### src/rtl/ps2_cmd_pkg.sv
// Shared constants and state encoding for the PS/2 command scheduler.
package ps2_cmd_pkg;

    localparam logic [7:0] PS2_ACK           = 8'hFA;
    localparam logic [7:0] PS2_RESEND        = 8'hFE;
    localparam logic [7:0] PS2_BAT_OK        = 8'hAA;
    localparam logic [7:0] PS2_BAT_FAIL      = 8'hFC;
    localparam logic [7:0] PS2_CMD_RESET     = 8'hFF;
    localparam logic [7:0] PS2_CMD_SET_LEDS  = 8'hED;
    localparam logic [7:0] PS2_CMD_TYPEMATIC = 8'hF3;

    typedef enum logic [2:0] {
        IDLE, SEND_CMD, WAIT_CMD_ACK, SEND_ARG, WAIT_ARG_ACK, WAIT_BAT, DONE, ERR
    } sched_state_t;

    function automatic int max_int(input int a, input int b);
        return (a > b) ? a : b;
    endfunction

endpackage

### src/rtl/rr_arbiter.sv
// Round-robin arbiter: search starts at the pointer, pointer advances past the winner on en_i.
module rr_arbiter #(
    parameter  int N  = 3,
    localparam int IW = (N > 1) ? $clog2(N) : 1
) (
    input  logic          clk,
    input  logic          reset,
    input  logic [N-1:0]  req_i,
    input  logic          en_i,
    output logic [N-1:0]  gnt_o,
    output logic [IW-1:0] idx_o,
    output logic          any_o
);

    logic [IW-1:0] ptr_q, ptr_d;

    always_comb begin
        int  j;
        logic found;
        gnt_o = '0;
        idx_o = '0;
        found = 1'b0;
        for (int i = 0; i < N; i++) begin
            j = (int'(ptr_q) + i) % N;
            if (!found && req_i[j]) begin
                found    = 1'b1;
                idx_o    = IW'(j);
                gnt_o[j] = 1'b1;
            end
        end
        any_o = found;
    end

    always_comb begin
        ptr_d = ptr_q;
        if (en_i && any_o)
            ptr_d = (int'(idx_o) == N - 1) ? '0 : idx_o + 1'b1;
    end

    always_ff @(posedge clk) begin
        if (reset) ptr_q <= '0;
        else       ptr_q <= ptr_d;
    end

endmodule

### src/rtl/ps2_cmd_scheduler.sv
// Arbitrates command sources onto the PS/2 host transmit path and runs the
// command/ACK/argument/BAT handshake, forwarding non-protocol bytes to the scan path.
module ps2_cmd_scheduler
    import ps2_cmd_pkg::*;
#(
    parameter int NUM_REQ            = 3,
    parameter int TIMEOUT_CYCLES     = 1000000,
    parameter int BAT_TIMEOUT_CYCLES = 50000000,
    parameter int MAX_RETRY          = 3
) (
    input  logic                 clk,
    input  logic                 reset,
    input  logic [NUM_REQ-1:0]   req_valid_i,
    input  logic [8*NUM_REQ-1:0] req_cmd_i,
    input  logic [8*NUM_REQ-1:0] req_arg_i,
    input  logic [NUM_REQ-1:0]   req_has_arg_i,
    output logic [NUM_REQ-1:0]   req_grant_o,
    output logic [NUM_REQ-1:0]   req_done_o,
    output logic [NUM_REQ-1:0]   req_err_o,
    output logic [7:0]           host_tx_data_o,
    output logic                 host_tx_req_o,
    input  logic                 host_tx_ready_i,
    input  logic [7:0]           host_rx_data_i,
    input  logic                 host_rx_ready_i,
    output logic [7:0]           scan_data_o,
    output logic                 scan_valid_o,
    output logic                 busy_o
);

    localparam int IW = (NUM_REQ > 1) ? $clog2(NUM_REQ) : 1;
    localparam int TW = $clog2(max_int(TIMEOUT_CYCLES, BAT_TIMEOUT_CYCLES)) + 1;
    localparam int RW = $clog2(MAX_RETRY + 2);

    sched_state_t       state_q, state_d;
    logic [IW-1:0]      idx_q, idx_d;
    logic [7:0]         cmd_q, cmd_d, arg_q, arg_d;
    logic               has_arg_q, has_arg_d;
    logic [RW-1:0]      retry_q, retry_d;
    logic [TW-1:0]      timer_q, timer_d;
    logic [NUM_REQ-1:0] grant_q, grant_d;
    logic               tx_req_q, tx_req_d;
    logic [7:0]         tx_data_q, tx_data_d;
    logic               scan_valid_q, scan_valid_d;
    logic [7:0]         scan_data_q, scan_data_d;

    logic               arb_en, arb_any;
    logic [NUM_REQ-1:0] arb_gnt;
    logic [IW-1:0]      arb_idx;

    rr_arbiter #(.N(NUM_REQ)) u_arb (
        .clk   (clk),
        .reset (reset),
        .req_i (req_valid_i),
        .en_i  (arb_en),
        .gnt_o (arb_gnt),
        .idx_o (arb_idx),
        .any_o (arb_any)
    );

    logic rx_ack, rx_resend, rx_bat_ok, rx_bat_fail, expired, consumed;

    assign rx_ack      = host_rx_ready_i && (host_rx_data_i == PS2_ACK);
    assign rx_resend   = host_rx_ready_i && (host_rx_data_i == PS2_RESEND);
    assign rx_bat_ok   = host_rx_ready_i && (host_rx_data_i == PS2_BAT_OK);
    assign rx_bat_fail = host_rx_ready_i && (host_rx_data_i == PS2_BAT_FAIL);
    // Timer counts down each wait cycle; the cycle whose decrement lands on zero expires.
    assign expired     = (timer_q <= TW'(1));

    always_comb begin
        state_d      = state_q;
        idx_d        = idx_q;
        cmd_d        = cmd_q;
        arg_d        = arg_q;
        has_arg_d    = has_arg_q;
        retry_d      = retry_q;
        timer_d      = timer_q;
        grant_d      = '0;
        tx_req_d     = 1'b0;
        tx_data_d    = tx_data_q;
        scan_valid_d = 1'b0;
        scan_data_d  = scan_data_q;
        arb_en       = 1'b0;
        consumed     = 1'b0;

        if (state_q == WAIT_CMD_ACK || state_q == WAIT_ARG_ACK || state_q == WAIT_BAT)
            if (timer_q != '0) timer_d = timer_q - 1'b1;

        case (state_q)
            IDLE: begin
                arb_en = 1'b1;
                if (arb_any) begin
                    grant_d   = arb_gnt;
                    idx_d     = arb_idx;
                    cmd_d     = req_cmd_i[arb_idx*8 +: 8];
                    arg_d     = req_arg_i[arb_idx*8 +: 8];
                    has_arg_d = req_has_arg_i[arb_idx];
                    state_d   = SEND_CMD;
                end
            end
            SEND_CMD, SEND_ARG: begin
                if (host_tx_ready_i) begin
                    tx_req_d  = 1'b1;
                    tx_data_d = (state_q == SEND_CMD) ? cmd_q : arg_q;
                    timer_d   = TW'(TIMEOUT_CYCLES);
                    state_d   = (state_q == SEND_CMD) ? WAIT_CMD_ACK : WAIT_ARG_ACK;
                end
            end
            WAIT_CMD_ACK, WAIT_ARG_ACK: begin
                if (rx_ack) begin
                    consumed = 1'b1;
                    if (state_q == WAIT_ARG_ACK)   state_d = DONE;
                    else if (has_arg_q)            state_d = SEND_ARG;
                    else if (cmd_q == PS2_CMD_RESET) begin
                        state_d = WAIT_BAT;
                        timer_d = TW'(BAT_TIMEOUT_CYCLES);
                    end else                       state_d = DONE;
                end else if (rx_resend) begin
                    consumed = 1'b1;
                    retry_d  = retry_q + 1'b1;
                    if (retry_q >= RW'(MAX_RETRY)) state_d = ERR;
                    else state_d = (state_q == WAIT_CMD_ACK) ? SEND_CMD : SEND_ARG;
                end else if (!host_rx_ready_i && expired) begin
                    state_d = ERR;
                end
            end
            WAIT_BAT: begin
                if (rx_bat_ok) begin
                    consumed = 1'b1;
                    state_d  = DONE;
                end else if (rx_bat_fail) begin
                    consumed = 1'b1;
                    state_d  = ERR;
                end else if (!host_rx_ready_i && expired) begin
                    state_d = ERR;
                end
            end
            DONE, ERR: begin
                retry_d = '0;
                state_d = IDLE;
            end
            default: state_d = IDLE;
        endcase

        if (host_rx_ready_i && !consumed) begin
            scan_valid_d = 1'b1;
            scan_data_d  = host_rx_data_i;
        end
    end

    always_ff @(posedge clk) begin
        if (reset) begin
            state_q      <= IDLE;
            idx_q        <= '0;
            cmd_q        <= '0;
            arg_q        <= '0;
            has_arg_q    <= 1'b0;
            retry_q      <= '0;
            timer_q      <= '0;
            grant_q      <= '0;
            tx_req_q     <= 1'b0;
            tx_data_q    <= '0;
            scan_valid_q <= 1'b0;
            scan_data_q  <= '0;
        end else begin
            state_q      <= state_d;
            idx_q        <= idx_d;
            cmd_q        <= cmd_d;
            arg_q        <= arg_d;
            has_arg_q    <= has_arg_d;
            retry_q      <= retry_d;
            timer_q      <= timer_d;
            grant_q      <= grant_d;
            tx_req_q     <= tx_req_d;
            tx_data_q    <= tx_data_d;
            scan_valid_q <= scan_valid_d;
            scan_data_q  <= scan_data_d;
        end
    end

    always_comb begin
        req_done_o = '0;
        req_err_o  = '0;
        for (int i = 0; i < NUM_REQ; i++) begin
            req_done_o[i] = (state_q == DONE) && (idx_q == IW'(i));
            req_err_o[i]  = (state_q == ERR)  && (idx_q == IW'(i));
        end
    end

    assign req_grant_o    = grant_q;
    assign host_tx_req_o  = tx_req_q;
    assign host_tx_data_o = tx_data_q;
    assign scan_valid_o   = scan_valid_q;
    assign scan_data_o    = scan_data_q;
    assign busy_o         = (state_q != IDLE);

endmodule

### config.mk
export PLATFORM = ihp-sg13g2
export DESIGN_NAME = ps2_cmd_scheduler
export DESIGN_NICKNAME = d
export VERILOG_FILES = /design/src/rtl/ps2_cmd_pkg.sv /design/src/rtl/rr_arbiter.sv /design/src/rtl/ps2_cmd_scheduler.sv
export SDC_FILE = /design/constraint.sdc
export NUM_CORES = 1
export LEC_CHECK = 0
export ABC_AREA = 1
export BUFFER_PORTS_ARGS = -buffer_cell sg13g2_buf_2
export CORE_MARGIN = 24
export CORE_UTILIZATION = 40
export CTS_CLUSTER_SIZE = 8
export DETAILED_ROUTE_END_ITERATION = 8
export PLACE_DENSITY = 0.65
export SYNTH_ARGS = -nofsm -noshare
export SYNTH_HDL_FRONTEND = slang
export SYNTH_SLANG_ARGS = --single-unit
### constraint.sdc
create_clock -name clk -period 3 [get_ports clk]
set_clock_uncertainty 0.1 [all_clocks]
set_input_delay 0.6 -clock clk [delete_from_list [all_inputs] [get_ports clk]]
set_output_delay 0.6 -clock clk [all_outputs]
set_load 0.02 [all_outputs]
### ihp-sg13g2_excerpts/config.mk
# From ihp-sg13g2/config.mk (excerpt)
# A value set with ?= is a default, which the design's own settings replace.
export DONT_USE_CELLS += \
sg13g2_lgcp_1 \
sg13g2_sighold \
sg13g2_slgcp_1 \
sg13g2_dfrbp_2
export IO_PLACER_V ?= Metal2
export IO_PLACER_H ?= Metal3
export MIN_ROUTING_LAYER    ?= Metal2
export MAX_ROUTING_LAYER    ?= Metal5
### ihp-sg13g2_excerpts/tech.lef
# From ihp-sg13g2/lef/sg13g2_tech.lef (excerpt)
LAYER Metal2
  TYPE ROUTING ;
  DIRECTION VERTICAL ;
  PITCH 0.48 ;
  WIDTH 0.20 ;
END Metal2
LAYER Metal3
  TYPE ROUTING ;
  DIRECTION HORIZONTAL ;
  PITCH 0.42 ;
  WIDTH 0.20 ;
END Metal3
LAYER Metal4
  TYPE ROUTING ;
  DIRECTION VERTICAL ;
  PITCH 0.48 ;
  WIDTH 0.20 ;
END Metal4
LAYER Metal5
  TYPE ROUTING ;
  DIRECTION HORIZONTAL ;
  PITCH 0.42 ;
  WIDTH 0.20 ;
END Metal5
# From ihp-sg13g2/lef/sg13g2_stdcell.lef (excerpt)
SITE CoreSite
  CLASS CORE ;
  SIZE 0.48 BY 3.78 ;
END CoreSite
### ihp-sg13g2_excerpts/setRC.tcl
# From ihp-sg13g2/setRC.tcl (excerpt)
# Resistance in kohm and capacitance in pF, per um of wire. Final timing uses extracted values instead.
set_layer_rc -layer Metal2 -resistance 2.53519E-03 -capacitance 1.69121E-04
set_layer_rc -layer Metal3 -resistance 1.54329E-03 -capacitance 1.82832E-04
set_layer_rc -layer Metal4 -resistance 6.31424E-04 -capacitance 1.66454E-04
set_layer_rc -layer Metal5 -resistance 6.84051E-04 -capacitance 8.57431E-05
set_wire_rc -signal -resistance 2.07259E-03 -capacitance 1.73072E-04
set_wire_rc -clock -resistance 2.48603E-03 -capacitance 1.44812E-04
### ihp-sg13g2_excerpts/cells.lib
/* Excerpt of the cell library that the flow read, with its values unchanged. It holds, for a
   selection of cell families, the type with the most instances after synthesis of run 1. It also
   covers part of the worst setup path after layout of run 1. Some of that path's arcs have their
   delay table, with only the index points near the path's slews and loads. Everything else is left
   out. */
/* ihp-sg13g2/lib/sg13g2_stdcell_typ_1p20V_25C.lib */
library (sg13g2_stdcell_typ_1p20V_25C) {
  delay_model : table_lookup;
  capacitive_load_unit (1,pf);
  leakage_power_unit : "1pW";
  time_unit : "1ns";
  voltage_unit : "1V";
  nom_temperature : 25;
  nom_voltage : 1.2;
  operating_conditions (sg13g2_stdcell_typ_1p20V_25C) {
    process : 1;
    temperature : 25;
    voltage : 1.2;
  }
  lu_table_template (TIMING_DELAY_7x7ds1) {
    variable_1 : input_net_transition;
    variable_2 : total_output_net_capacitance;
  }
  cell (sg13g2_a21oi_1) {
    area : 9.072;
    cell_leakage_power : 114.477;
    pin (Y) {
      direction : "output";
      function : "!((A1*A2)+B1)";
      max_capacitance : 0.3;
      timing () {
        related_pin : "A2";
        timing_sense : negative_unate;
        timing_type : combinational;
        cell_rise (TIMING_DELAY_7x7ds1) {
          index_1 ("0.0186, 0.0966");
          index_2 ("0.001, 0.0234");
          values ( \
            "0.0549455, 0.186451", \
            "0.0831245, 0.219637" \
          );
        }
      }
    }
    pin (A1) {
      direction : "input";
      capacitance : 0.00301392;
    }
    pin (A2) {
      direction : "input";
      capacitance : 0.00304949;
    }
    pin (B1) {
      direction : "input";
      capacitance : 0.00287829;
    }
  }
  cell (sg13g2_dfrbpq_1) {
    area : 48.9888;
    cell_leakage_power : 510.516;
    pin (Q) {
      direction : "output";
      function : "IQ";
      max_capacitance : 0.3;
      timing () {
        related_pin : "CLK";
        timing_sense : non_unate;
        timing_type : rising_edge;
        cell_rise (TIMING_DELAY_7x7ds1) {
          index_1 ("0.0186, 0.0966, 0.174");
          index_2 ("0.0234, 0.039, 0.0648, 0.108");
          values ( \
            "0.221556, 0.264872, 0.336742, 0.456284", \
            "0.259702, 0.303134, 0.374646, 0.494267", \
            "0.28525, 0.328671, 0.400172, 0.519756" \
          );
        }
      }
    }
    pin (CLK) {
      direction : "input";
      capacitance : 0.00276968;
    }
    pin (D) {
      direction : "input";
      capacitance : 0.00141962;
    }
    pin (RESET_B) {
      direction : "input";
      capacitance : 0.00508666;
    }
    ff (IQ,IQN) {
      clear : "RESET_B'";
      clocked_on : "CLK";
      next_state : "D";
    }
  }
  cell (sg13g2_inv_1) {
    area : 5.4432;
    cell_leakage_power : 63.0032;
    pin (Y) {
      direction : "output";
      function : "!(A)";
      max_capacitance : 0.3;
    }
    pin (A) {
      direction : "input";
      capacitance : 0.00286745;
    }
  }
  cell (sg13g2_nand2_1) {
    area : 7.2576;
    cell_leakage_power : 81.2456;
    pin (Y) {
      direction : "output";
      function : "!(A*B)";
      max_capacitance : 0.3;
      timing () {
        related_pin : "A";
        timing_sense : negative_unate;
        timing_type : combinational;
        cell_rise (TIMING_DELAY_7x7ds1) {
          index_1 ("0.0186, 0.0966, 0.174");
          index_2 ("0.001, 0.0234");
          values ( \
            "0.022718, 0.0868603", \
            "0.0437056, 0.129513", \
            "0.0541793, 0.163308" \
          );
        }
      }
    }
    pin (A) {
      direction : "input";
      capacitance : 0.00288593;
    }
    pin (B) {
      direction : "input";
      capacitance : 0.00297812;
    }
  }
  cell (sg13g2_nor2_1) {
    area : 7.2576;
    cell_leakage_power : 82.9235;
    pin (Y) {
      direction : "output";
      function : "!(A+B)";
      max_capacitance : 0.3;
      timing () {
        related_pin : "A";
        timing_sense : negative_unate;
        timing_type : combinational;
        cell_fall (TIMING_DELAY_7x7ds1) {
          index_1 ("0.0966, 0.174");
          index_2 ("0.001, 0.0234");
          values ( \
            "0.0514367, 0.123247", \
            "0.0665129, 0.158645" \
          );
        }
      }
    }
    pin (A) {
      direction : "input";
      capacitance : 0.00304068;
    }
    pin (B) {
      direction : "input";
      capacitance : 0.00291906;
    }
  }
  cell (sg13g2_o21ai_1) {
    area : 9.072;
    pin (Y) {
      direction : "output";
      function : "!((A1+A2)*B1)";
      max_capacitance : 0.3;
      timing () {
        related_pin : "A2";
        timing_sense : negative_unate;
        timing_type : combinational;
        cell_rise (TIMING_DELAY_7x7ds1) {
          index_1 ("0.0186, 0.0966");
          index_2 ("0.001, 0.0234");
          values ( \
            "0.0584838, 0.216364", \
            "0.0878974, 0.251992" \
          );
        }
      }
    }
    pin (A1) {
      direction : "input";
      capacitance : 0.00337155;
    }
    pin (A2) {
      direction : "input";
      capacitance : 0.0033406;
    }
    pin (B1) {
      direction : "input";
      capacitance : 0.00320963;
    }
  }
}
# --- Yosys cells after proc, flatten, opt, wreduce, memory -nomap -nowiden ---
# Index checks and enable logic that the tools add are counted.
word_totals:
  out_inout_bits: 28
  wordCells: 155
  reg_bits: 75
  inputBits: 66
classes:
  bitwise: 5
  reduce_logical: 38
  shifts: 2
  add_sub_neg: 5
  n_mux: 61
  eq_ne: 19
  div: 3
  order_cmp: 9
ops:
  columns: ["operator", "count"]
  rows:
  - ["27-bit two-way mux", 7]
  - ["32-bit by 1-bit >= comparator with 1-bit output (second input constant)", 3]
  - ["32-bit by 4-bit < comparator with 1-bit output (second input constant)", 3]
  - ["32-bit by 3-bit remainder unit with 32-bit output (second input constant)", 2]
  - ["27-bit one-hot mux with 2 select lines", 1]
  - ["3-bit two-way mux", 16]
  - ["24-bit by 6-bit variable part select with 8-bit output", 2]
  - ["8-bit == test (second input constant)", 5]
  - ["3-bit by 3-bit remainder unit with 32-bit output (second input constant)", 1]
  - ["27-bit by 1-bit less-or-equal comparator with 1-bit output (second input constant)", 1]
  - ["27-bit nonzero test", 1]
  - ["27-bit by 1-bit subtractor with 27-bit output (second input constant)", 1]
  - ["1-bit two-way mux", 20]
  - ["1-bit logical AND", 18]
  - ["3-bit one-hot mux with 5 select lines", 1]
  - ["3-bit == test (second input constant)", 4]
  - ["2-bit two-way mux", 6]
  - ["1-bit binary-select mux with 2-bit select", 4]
  - ["8-bit two-way mux", 1]
  - ["2-bit OR reduction", 4]
  - ["1-bit demux with 2-bit select", 3]
  - ["3-bit by 2-bit == test with 1-bit output (second input constant)", 2]
  - ["2-bit != test (second input constant)", 3]
  - ["3-bit bitwise OR", 2]
  - ["22 further kinds", 31]

# --- Longest topological paths before layout ---
# Gate-level depths: netlist of run 1.
logic_depth:
  word_depth: 13
  mapped_depth: 17

# --- Hierarchy ---
# Synthesis of run 1 repeated with hierarchy kept, for this count alone.
unflattened:
  cells_unflattened: 653
  area_unflattened_um2: 8516.8
modules_own_cells:
  columns: ["module", "instances", "cells_per_inst", "seq_area_each_um2", "area_each_um2"]
  rows:
  - ["ps2_cmd_scheduler", 1, 585, 3576.2, 7899.9]
  - ["rr_arbiter", 1, 68, 98.0, 616.9]

# --- Least setup slack after synthesis of run 1 ---
# Ideal clock, no wire load.
synth_timing:
  path_kind: "input-to-reg"
  startpoint: "input host_rx_data_i[7]"
  endpoint: "register scan_data_q[7], in the netlist scan_data_o[7]"
  setup_slack_ns: 1.336
  required_time_ns: 2.776
  t_arrival_ns: 1.440
  cell_stages: 9
  setup_time_ns: 0.124
  path_cell_list: "nand2_1 nor2_1 nand4_1 a21o_1 nand3b_1 buf_2 buf_4 o21ai_1 a21oi_1"
synth_via:
  elab_chain_len: 7
synth_lines:
  columns: ["element", "line", "source"]
  rows:
  - ["start, declared", "ps2_cmd_scheduler.sv:23", "input logic [7:0] host_rx_data_i,"]
  - ["8-bit == test, on equally long branches", "ps2_cmd_scheduler.sv:65, ps2_cmd_scheduler.sv:63", null]
  - ["1-bit logical AND, on equally long branches", "ps2_cmd_scheduler.sv:65, ps2_cmd_scheduler.sv:63", null]
  - ["1-bit two-way mux, on equally long branches", "ps2_cmd_scheduler.sv:130, ps2_cmd_scheduler.sv:117", null]
  - ["1-bit two-way mux, on equally long branches", "ps2_cmd_scheduler.sv:127, ps2_cmd_scheduler.sv:109", null]
  - ["1-bit one-hot mux with 2 select lines", "ps2_cmd_scheduler.sv:88", "case (state_q)"]
  - ["1-bit logical NOT", "ps2_cmd_scheduler.sv:144", "if (host_rx_ready_i && !consumed) begin"]
  - ["1-bit logical AND", "ps2_cmd_scheduler.sv:144", null]
  - ["end signal, assigned", "ps2_cmd_scheduler.sv:176", "scan_data_q <= scan_data_d;"]
  - ["end, declared", "ps2_cmd_scheduler.sv:44", "logic [7:0] scan_data_q, scan_data_d;"]
# Several ways; a longest one is shown, not always the timed one.
# A chain may end at the register's enable or synchronous reset.

# --- The excerpt's cells in the synthesized netlist of run 1 ---
synth_cell_usage:
  columns: ["cell", "count", "area_um2"]
  rows:
  - ["dfrbpq_1", 74, 3625.2]
  - ["a21oi_1", 69, 626.0]
  - ["inv_1", 66, 359.3]
  - ["nand2_1", 65, 471.7]
  - ["nor2_1", 63, 457.2]
  - ["o21ai_1", 57, 517.1]
  - ["types not in the excerpt (28)", 201, 2262.4]
  - ["total", 595, 8318.8]

# --- Slew, load and delay along the final worst setup path of run 1 ---
# Extracted parasitics: loads include the wires, and delays are computed at the effective capacitance, not at the whole load.
layout_launch:
  path_kind: "reg-to-reg"
  launch_clock_arrival_ns: 0.2924
layout_arcs:
  columns: ["cell", "pins", "edge_in_out", "wire_delay_in_ns", "input_transition_ns", "fanout", "output_load_pF", "cell_delay_ns"]
  rows:
  - ["dfrbpq_1", "CLK -> Q", "rise -> rise", 0.0000, 0.0280, 7, 0.0542, 0.3114]
  - ["inv_8", "A -> Y", "rise -> fall", 0.0005, 0.2236, 4, 0.0200, 0.0546]
  - ["nor2_1", "B -> Y", "fall -> rise", 0.0002, 0.0414, 3, 0.0148, 0.1261]
  - ["nor2_1", "A -> Y", "rise -> fall", 0.0002, 0.1388, 1, 0.0036, 0.0691]
  - ["nand2_1", "A -> Y", "fall -> rise", 0.0000, 0.0438, 1, 0.0087, 0.0540]
  - ["nand2_2", "A -> Y", "rise -> fall", 0.0001, 0.0500, 2, 0.0106, 0.0590]
  - ["nor2_1", "A -> Y", "fall -> rise", 0.0002, 0.0472, 2, 0.0106, 0.1078]
  - ["nand2_1", "A -> Y", "rise -> fall", 0.0002, 0.1050, 1, 0.0039, 0.0694]
  - ["o21ai_1", "A2 -> Y", "fall -> rise", 0.0000, 0.0491, 4, 0.0199, 0.2048]
  - ["buf_1", "A -> X", "rise -> rise", 0.0003, 0.2239, 8, 0.0330, 0.2076]
  - ["buf_1", "A -> X", "rise -> rise", 0.0005, 0.1409, 8, 0.0312, 0.1832]
  - ["a21oi_1", "A1 -> Y", "rise -> fall", 0.0004, 0.1334, 1, 0.0044, 0.0952]
  - ["a21oi_1", "A2 -> Y", "fall -> rise", 0.0001, 0.0642, 1, 0.0031, 0.0842]
layout_path_end:
  t_arrival_ns: 1.9216
  required_time_ns: 3.0642
  setup_slack_ns: 1.1426

==> metrics, run 1 <==
starting density of the core=41.31%; Pre-antenna DRT Iters=4; CTS clk-pin slew, worst paths=0.03 ns; reg2reg start=idx_q[0]; Syn Area/Cell=13.98 µm²; Final Hold Viols=0; Final Util=51.05%; TritonCTS buffer count=17; CP cell instances=inv_8 > nor2_1 > nor2_1 > nand2_1 > nand2_2 > nor2_1 > nand2_1 > o21ai_1 > buf_1 > buf_1 > a21oi_1 > a21oi_1; post_cts resized=0; share of cells above drive strength 1=20.38%; average vias per placed instance=5.445; P&R area growth vs syn=23.60%; FMAX=538.4 MHz; postcts setup bufs=0; io pins=94; CP Capture Point=arg_q[5]; Die Width=192.2 µm; GPL Wtd Cong=0.5615; r2r setup slk=1.14 ns; routed len/inst=21.89 µm; final wirelength=17180 µm; Worst setup startpoint=idx_q[0]; Layout Cells excl Fill=785; grt ovf=0; max-fanout violation count=1; antenna-violating nets left=0; TNS Setup=0 ns; HP Class=flip-flop to flip-flop; aggregate global-route resource usage=6.388%; worst-case reg-to-reg path depth=12; routed via count=4274; Max H-tree Level=4; # Taps=0; WL Metal4=393 µm; crit path capture type=flip-flop; critical path data arrival time=1.92 ns; largest net degree at the start of global routing=17; core area=0.02014 mm²; RSZ-0062 raised after global routing=no; synth warn=1; status=complete, but fails checks; antenna violations before repair=0; power per standard cell area=454.9 mW/mm²; hold_ws=0.1851 ns; Metal3 WL post-DR=7960 µm; placed instance count=762; # fillers=1215; clock tree sinks=74; wl on Metal2=8830 µm; Port Buffers=93; Post-Syn Area=0.008319 mm²; root buf cell=buf_8; Critical Path Most Common Cell=nor2_1; Row Count=37; drt first-iter violations=235; CTS tree=built; CP max stage cell=dfrbpq_1; failing checks=fanout limit; Req. time, crit path=3.06 ns; global-route wire length before repair=27160 µm; Synth cell types=34; VDD IR max=0.003698 V; fin crit period=1.857 ns; HPWL after DPL=14000 µm; crit-path max cell delay=0.31 ns; leak pwr=666.7 nW; nets=847; Synth Flop Type=dfrbpq_1; # Max-Cap Violations=0; FF+latch count, synth=74; diode count=0; Reg2Reg Capture Point=arg_q[5]; Slew @ Worst Pin=0.2945 ns; Slew Limit Fails=0; Die Ht=192.2 µm; # setup viols final=0; later-pin clock latency in the skew report=0.29 ns; startpoint types=flip-flop; Final Cycle Share=61.91%; DIE AREA=0.03695 mm²; crit path max fanout=8; Seq/Total Area, Yosys=43.58%; vias in the first global route=4410; relative slew slack=88.25%; Post-Syn Instances=595; Max Root-Sink Buffers=2; Post-CTS Hold Fix Bufs=0; worst setup path class=flip-flop to flip-flop; # DRC=0
[per-stage QoR]
stage                     power [mW]  setup WS (ns)  instance area (µm²)
after floorplan                3.291          1.336                 8849
after global placement         3.493          1.003                 9500
after detailed placement       3.535         0.9086                 9500
after CTS                      4.694          1.141                10280
after global routing           4.980         0.9277                10280
final                          4.677          1.143                10280
[state kept, by name, indices dropped and copies added (netlist names)]
name	count
timer_q	27
scan_data_o	8
req_grant_o	3
scan_valid_o	1
host_tx_req_o	1
u_arb.ptr_q	1
arg_q	8
state_q	3
cmd_q	8
has_arg_q	1
host_tx_data_o	8
retry_q	3
idx_q	2
[critical path: cells and delay by family, from the launching register on]
kind,cells,cell delay (ns)
and+or+nand+nor,6,0.49
AOI/OAI and AO/OA,3,0.38
DFF,1,0.31
buffers and inverters,3,0.44
[cell families (layout without fill, tap and decap cells)]
logic type	count (synthesis)	in the layout	share of synthesized area, %
flip-flops	74	74	43.58
AO/OA/AOI/OAI	137	137	15.40
other	1	74	0.08724
buffers and inverters	102	219	10.03
XOR/XNOR	4	4	0.6979
AND/OR/NAND/NOR	277	277	30.21
[area by class of cell]
type	count	area (µm²)	area share, %
Multi-Input combinational cell	418	3852	37.46
Sequential cell	74	3625	35.26
Timing Repair Buffer	122	1054	10.25
Clock buffer	17	749.3	7.288
Tie cell	74	537.1	5.223
Inverter	74	431.8	4.200
Clock inverter	6	32.66	0.3176
[cell usage after synthesis (6+ instances only)]
cell type	count	area share, %
nand2b_1	15	1.6
nand3b_1	19	2.9
inv_2	6	0.52
nor2_2	9	1.2
nor3_1	21	2.3
nand3_1	40	4.4
dfrbpq_1	74	44
o21ai_1	57	6.2
nand2_2	13	1.7
nand2b_2	12	2.1
buf_1	9	0.79
a21oi_1	69	7.5
buf_4	9	1.6
inv_1	66	4.3
nor2_1	63	5.5
nand2_1	65	5.7
[worst min-delay path by stage]
stage,startpoint,to,slack (ns),cells past startpoint
5_1_grt,timer_q[26],timer_q[26],0.19,2
2_1_floorplan,timer_q[26],timer_q[26],0.15,2
6_report,scan_data_o[4],scan_data_o[4],0.19,2
3_3_place_gp,timer_q[26],timer_q[26],0.17,2
3_5_place_dp,timer_q[26],timer_q[26],0.18,2
4_1_cts,timer_q[26],timer_q[26],0.18,2
[power breakdown]
part	switching, mW	total (mW)	internal (mW)
sequential	0.131	1.86	1.73
clock	0.331	1.13	0.803
combinational	1.09	1.69	0.599
[placed cells by master, fill, tap and decap left out, types with 9 or more instances in the layout]
| master | instances |
|---|---|
| nand3b_1 | 19 |
| dfrbpq_1 | 74 |
| buf_2 | 93 |
| nor2_2 | 9 |
| buf_16 | 16 |
| buf_1 | 29 |
| nor3_1 | 21 |
| nor2_1 | 63 |
| nand2_1 | 65 |
| nand2b_2 | 12 |
| tiehi | 74 |
| a21oi_1 | 69 |
| nand3_1 | 40 |
| inv_1 | 72 |
| nand2b_1 | 15 |
| o21ai_1 | 57 |
| nand2_2 | 13 |
[routing by layer]
metal / vias to the layer above / share of wire (%) / GRT usage (%)
Metal2: 1867 / 51 / 15.36
Metal1: 2320 / - / -
Metal4: 0 / 2.3 / 0.08513
Metal3: 87 / 46 / 10.60
Metal5: - / 0 / 0
(Power assumes the default switching activity.)
==> inputs of run 2 (changes only) <==
- ABC_AREA: 1 -> 0
- PLACE_DENSITY: 0.65 -> 0.68
- clock period: 3 -> 1.7 ns (I/O delays scaled with it)
==> run 2 against run 1 <==
  * Non-clock buffer count up 22
  * Worst setup slack worse by 1.1 ns
  * Utilization up 0.64 points
  * Worst hold slack got worse by 0.044 ns
  * Largest cell class unchanged
  * Routed wire length is 0.95% lower
  * The run still ends with fanout limit unresolved
==> metrics, run 2 <==
Slew @ Worst Pin=0.3368 ns (was 0.2945 ns); commonest non-fill, non-tap cell in the layout=buf_2 (unchanged); gr busiest metal=Metal2 (unchanged); Pre-antenna DRT Iters=4 (unchanged); RSZ-0062 raised after global routing=no (unchanged); diode count=0 (unchanged); # Taps=0 (unchanged); core area=0.01994 mm² (was 0.02014 mm²); clock share of power=25.0% (was 24.2%); Layout Cells excl Fill=716 (was 785); synth warn=1 (unchanged); Row Count=37 (unchanged); Slew Limit Fails=0 (unchanged); # DRC=0 (unchanged); Die Width=190.6 µm (was 192.2 µm); postcts setup bufs=0 (unchanged); GPL Wtd Cong=0.5806 (was 0.5615); routed via count=4067 (was 4274); nets=778 (was 847); Req. time, crit path=1.26 ns (was 3.06 ns); P&R area growth vs syn=26.78% (was 23.60%); crit-path max cell delay=0.23 ns (was 0.31 ns); Syn Area/Cell=15.79 µm² (was 13.98 µm²); grt ovf=0 (unchanged); r2r setup slk=0.11 ns (was 1.14 ns); startpoint types=flip-flop (unchanged); average vias per placed instance=5.680 (was 5.445); clock tree sinks=74 (unchanged); Metal3 Track Usage GR=10.69% (was 10.60%); Die Ht=190.6 µm (was 192.2 µm); antenna violations before repair=0 (unchanged); TNS Setup=0 ns (unchanged); Metal3 WL post-DR=7629 µm (was 7960 µm); vias in the first global route=4357 (was 4410); Final WS setup=0.07928 ns (was 1.143 ns); final wirelength=17020 µm (was 17180 µm); GR Layer Usage Metal2=15.50% (was 15.36%); # fillers=1158 (was 1215); io pins=94 (unchanged); Post-Syn Area=0.008130 mm² (was 0.008319 mm²); FF+latch count, synth=74 (unchanged); post-synth top area cell=dfrbpq_1 (unchanged); Finished Cell Area=0.01031 mm² (was 0.01028 mm²); pre-CTS setup slack=0.1155 ns (was 0.9086 ns); CP cell instances=buf_1 > buf_2 > nand2_1 > nor3_1 > buf_2 (was inv_8 > nor2_1 > nor2_1 > nand2_1 > nand2_2 > nor2_1 > nand2_1 > o21ai_1 > buf_1 > buf_1 > a21oi_1 > a21oi_1); drt first-iter violations=177 (was 235); status=complete, but fails checks (unchanged); Net Sw Power=2.448 mW (was 1.548 mW); count leader, synth=dfrbpq_1 (unchanged); # setup viols final=0 (unchanged); aggregate global-route resource usage=6.437% (was 6.388%); Seq/Total Area, Yosys=44.59% (was 43.58%); Max Root-Sink Buffers=2 (unchanged); Synth Flop Type=dfrbpq_1 (unchanged); root buf cell=buf_8 (unchanged); combinational power share=33.4% (was 36.0%); DIE AREA=0.03632 mm² (was 0.03695 mm²); CP max stage cell=dfrbpq_1 (unchanged); wl on Metal2=8861 µm (was 8830 µm); post-synth top area share=44.59% (was 43.58%); synth cell count leaders=74 x dfrbpq_1, 63 x nor2_1, 54 x o21ai_1 (was 74 x dfrbpq_1, 69 x a21oi_1, 66 x inv_1); sequential share of power=41.6% (was 39.7%); relative slew slack=86.57% (was 88.25%); placed cell areas=0.009515 mm² (was 0.009500 mm²); TritonCTS buffer count=17 (unchanged); WL Metal4=529 µm (was 393 µm); Final Cycle Share=95.34%; HP Class=input pin to flip-flop (was flip-flop to flip-flop); fin crit period=1.621 ns; most frequent cells in the layout=96 x buf_2, 74 x dfrbpq_1, 74 x tiehi (was 93 x buf_2, 74 x dfrbpq_1, 74 x tiehi); Post-Syn Instances=515 (was 595); later-pin clock latency in the skew report=0.30 ns (was 0.29 ns); Port Buffers=93 (unchanged); FMAX=617.0 MHz; # Max-Cap Violations=0 (unchanged); Max H-tree Level=4 (unchanged); VDD IR max=0.02599 V (was 0.003698 V); Critical Path Most Common Cell=buf_2 (was nor2_1); max-fanout violation count=1 (unchanged); placed instance count=693 (was 762); Area contributors post-synth=dfrbpq_1 45%, mux2_1 6.9%, o21ai_1 6.0% (was dfrbpq_1 44%, a21oi_1 7.5%, o21ai_1 6.2%); Most flops, register=timer_q (unchanged); largest net degree at the start of global routing=17 (unchanged); GR Metal4 Demand/Resource=0.07386% (was 0.08513%); Internal=5.614 mW (was 3.129 mW); routed len/inst=23.77 µm (was 21.89 µm); leak pwr=657.3 nW (was 666.7 nW); power per standard cell area=782.2 mW/mm² (was 454.9 mW/mm²); Sw Share=30.36% (was 33.09%); critical path data arrival time=1.18 ns (was 1.92 ns); Final Util=51.70% (was 51.05%); max FFs per register=27 (unchanged); global-route wire length before repair=27220 µm (was 27160 µm); crit path capture type=primary output (was flip-flop); CTS tree=built (unchanged); Final Hold Viols=0 (unchanged); share of cells above drive strength 1=18.99% (was 20.38%); crit path max fanout=7 (was 8); HPWL after DPL=13950 µm (was 14000 µm); antenna-violating nets left=0 (unchanged); worst setup path class=flip-flop to primary output (was flip-flop to flip-flop); starting density of the core=40.78% (was 41.31%); CTS clk-pin slew, worst paths=0.03 ns (about the same); Synth cell types=37 (was 34); failing checks=fanout limit (unchanged)
[run 2: cell types whose count changed after synthesis, sizes merged, moves of 9 or more]
cell / change
a21oi: -33
mux2: +31
nor4: +9
inv: -67
nand2: -54
buf: +11
or2: +10
nand3: -31
nor2b: +18
[run 2: final cells by class]
cell class                      count  area, µm²  share of cell area, %
Clock buffer                       17      749.3                  7.270
Multi-Input combinational cell    394       4075                  39.54
Sequential cell                    74       3625                  35.17
Timing Repair Buffer              144       1250                  12.13
Tie cell                           74      537.1                  5.210
Clock inverter                      6      32.66                 0.3168
Inverter                            7      38.10                 0.3697
[run 2: path summary, 6_finish.rpt]
kind / from / to / cells past startpoint
max: state_q[1] / req_done_o[0] / 5
min: host_rx_data_i[7] / scan_data_o[7] / 3
min reg2reg: timer_q[26] / timer_q[26] / 2
max reg2reg: timer_q[20] / state_q[2] / 6
[run 2: kinds of logic after synthesis]
family	Yosys count	synth area share, %
XOR/XNOR	10	1.785
flip-flops	74	44.59
AND/OR/NAND/NOR	249	28.81
buffers and inverters	46	5.289
other	1	0.08927
AO/OA/AOI/OAI	104	12.52
multiplexers	31	6.918
[run 2: per-stage QoR]
| step | hold WS (ns) | power, mW |
|---|---|---|
| floorplan | 0.1546 | 5.341 |
| global placement | 0.1824 | 5.929 |
| detailed placement | 0.1900 | 5.995 |
| CTS | 0.1331 | 8.037 |
| global route | 0.1557 | 8.488 |
| finish | 0.1411 | 8.063 |
[run 2: worst max-delay path, delay by kind of cell (launching register included)]
family | cells | cell delay, ns
and+or+nand+nor | 2 | 0.22
buffers and inverters | 3 | 0.44
DFF | 1 | 0.23
[run 2: power groups by stage]
stage | Clock, mW | Combinational, mW | Sequential, mW
floorplan | 0 | 2.03 | 3.31
global placement | 0 | 2.57 | 3.36
detailed placement | 0 | 2.62 | 3.37
CTS | 2.05 | 2.64 | 3.35
global route | 2.11 | 2.98 | 3.40
finish | 2.01 | 2.69 | 3.36
[run 2: timing repair]
item,4_1_cts,5_1_grt
endpoints found under the hold margin,0,0
resized for setup,0,3
hold buffers,0,0
endpoints found under the setup margin,0,10
[run 2: per-layer routing]
layer   vias to the layer above  part of all wire, %
Metal1                     2175                    -
Metal5                        -                    0
Metal4                        0                  3.1
Metal3                      108                   45
Metal2                     1784                   52
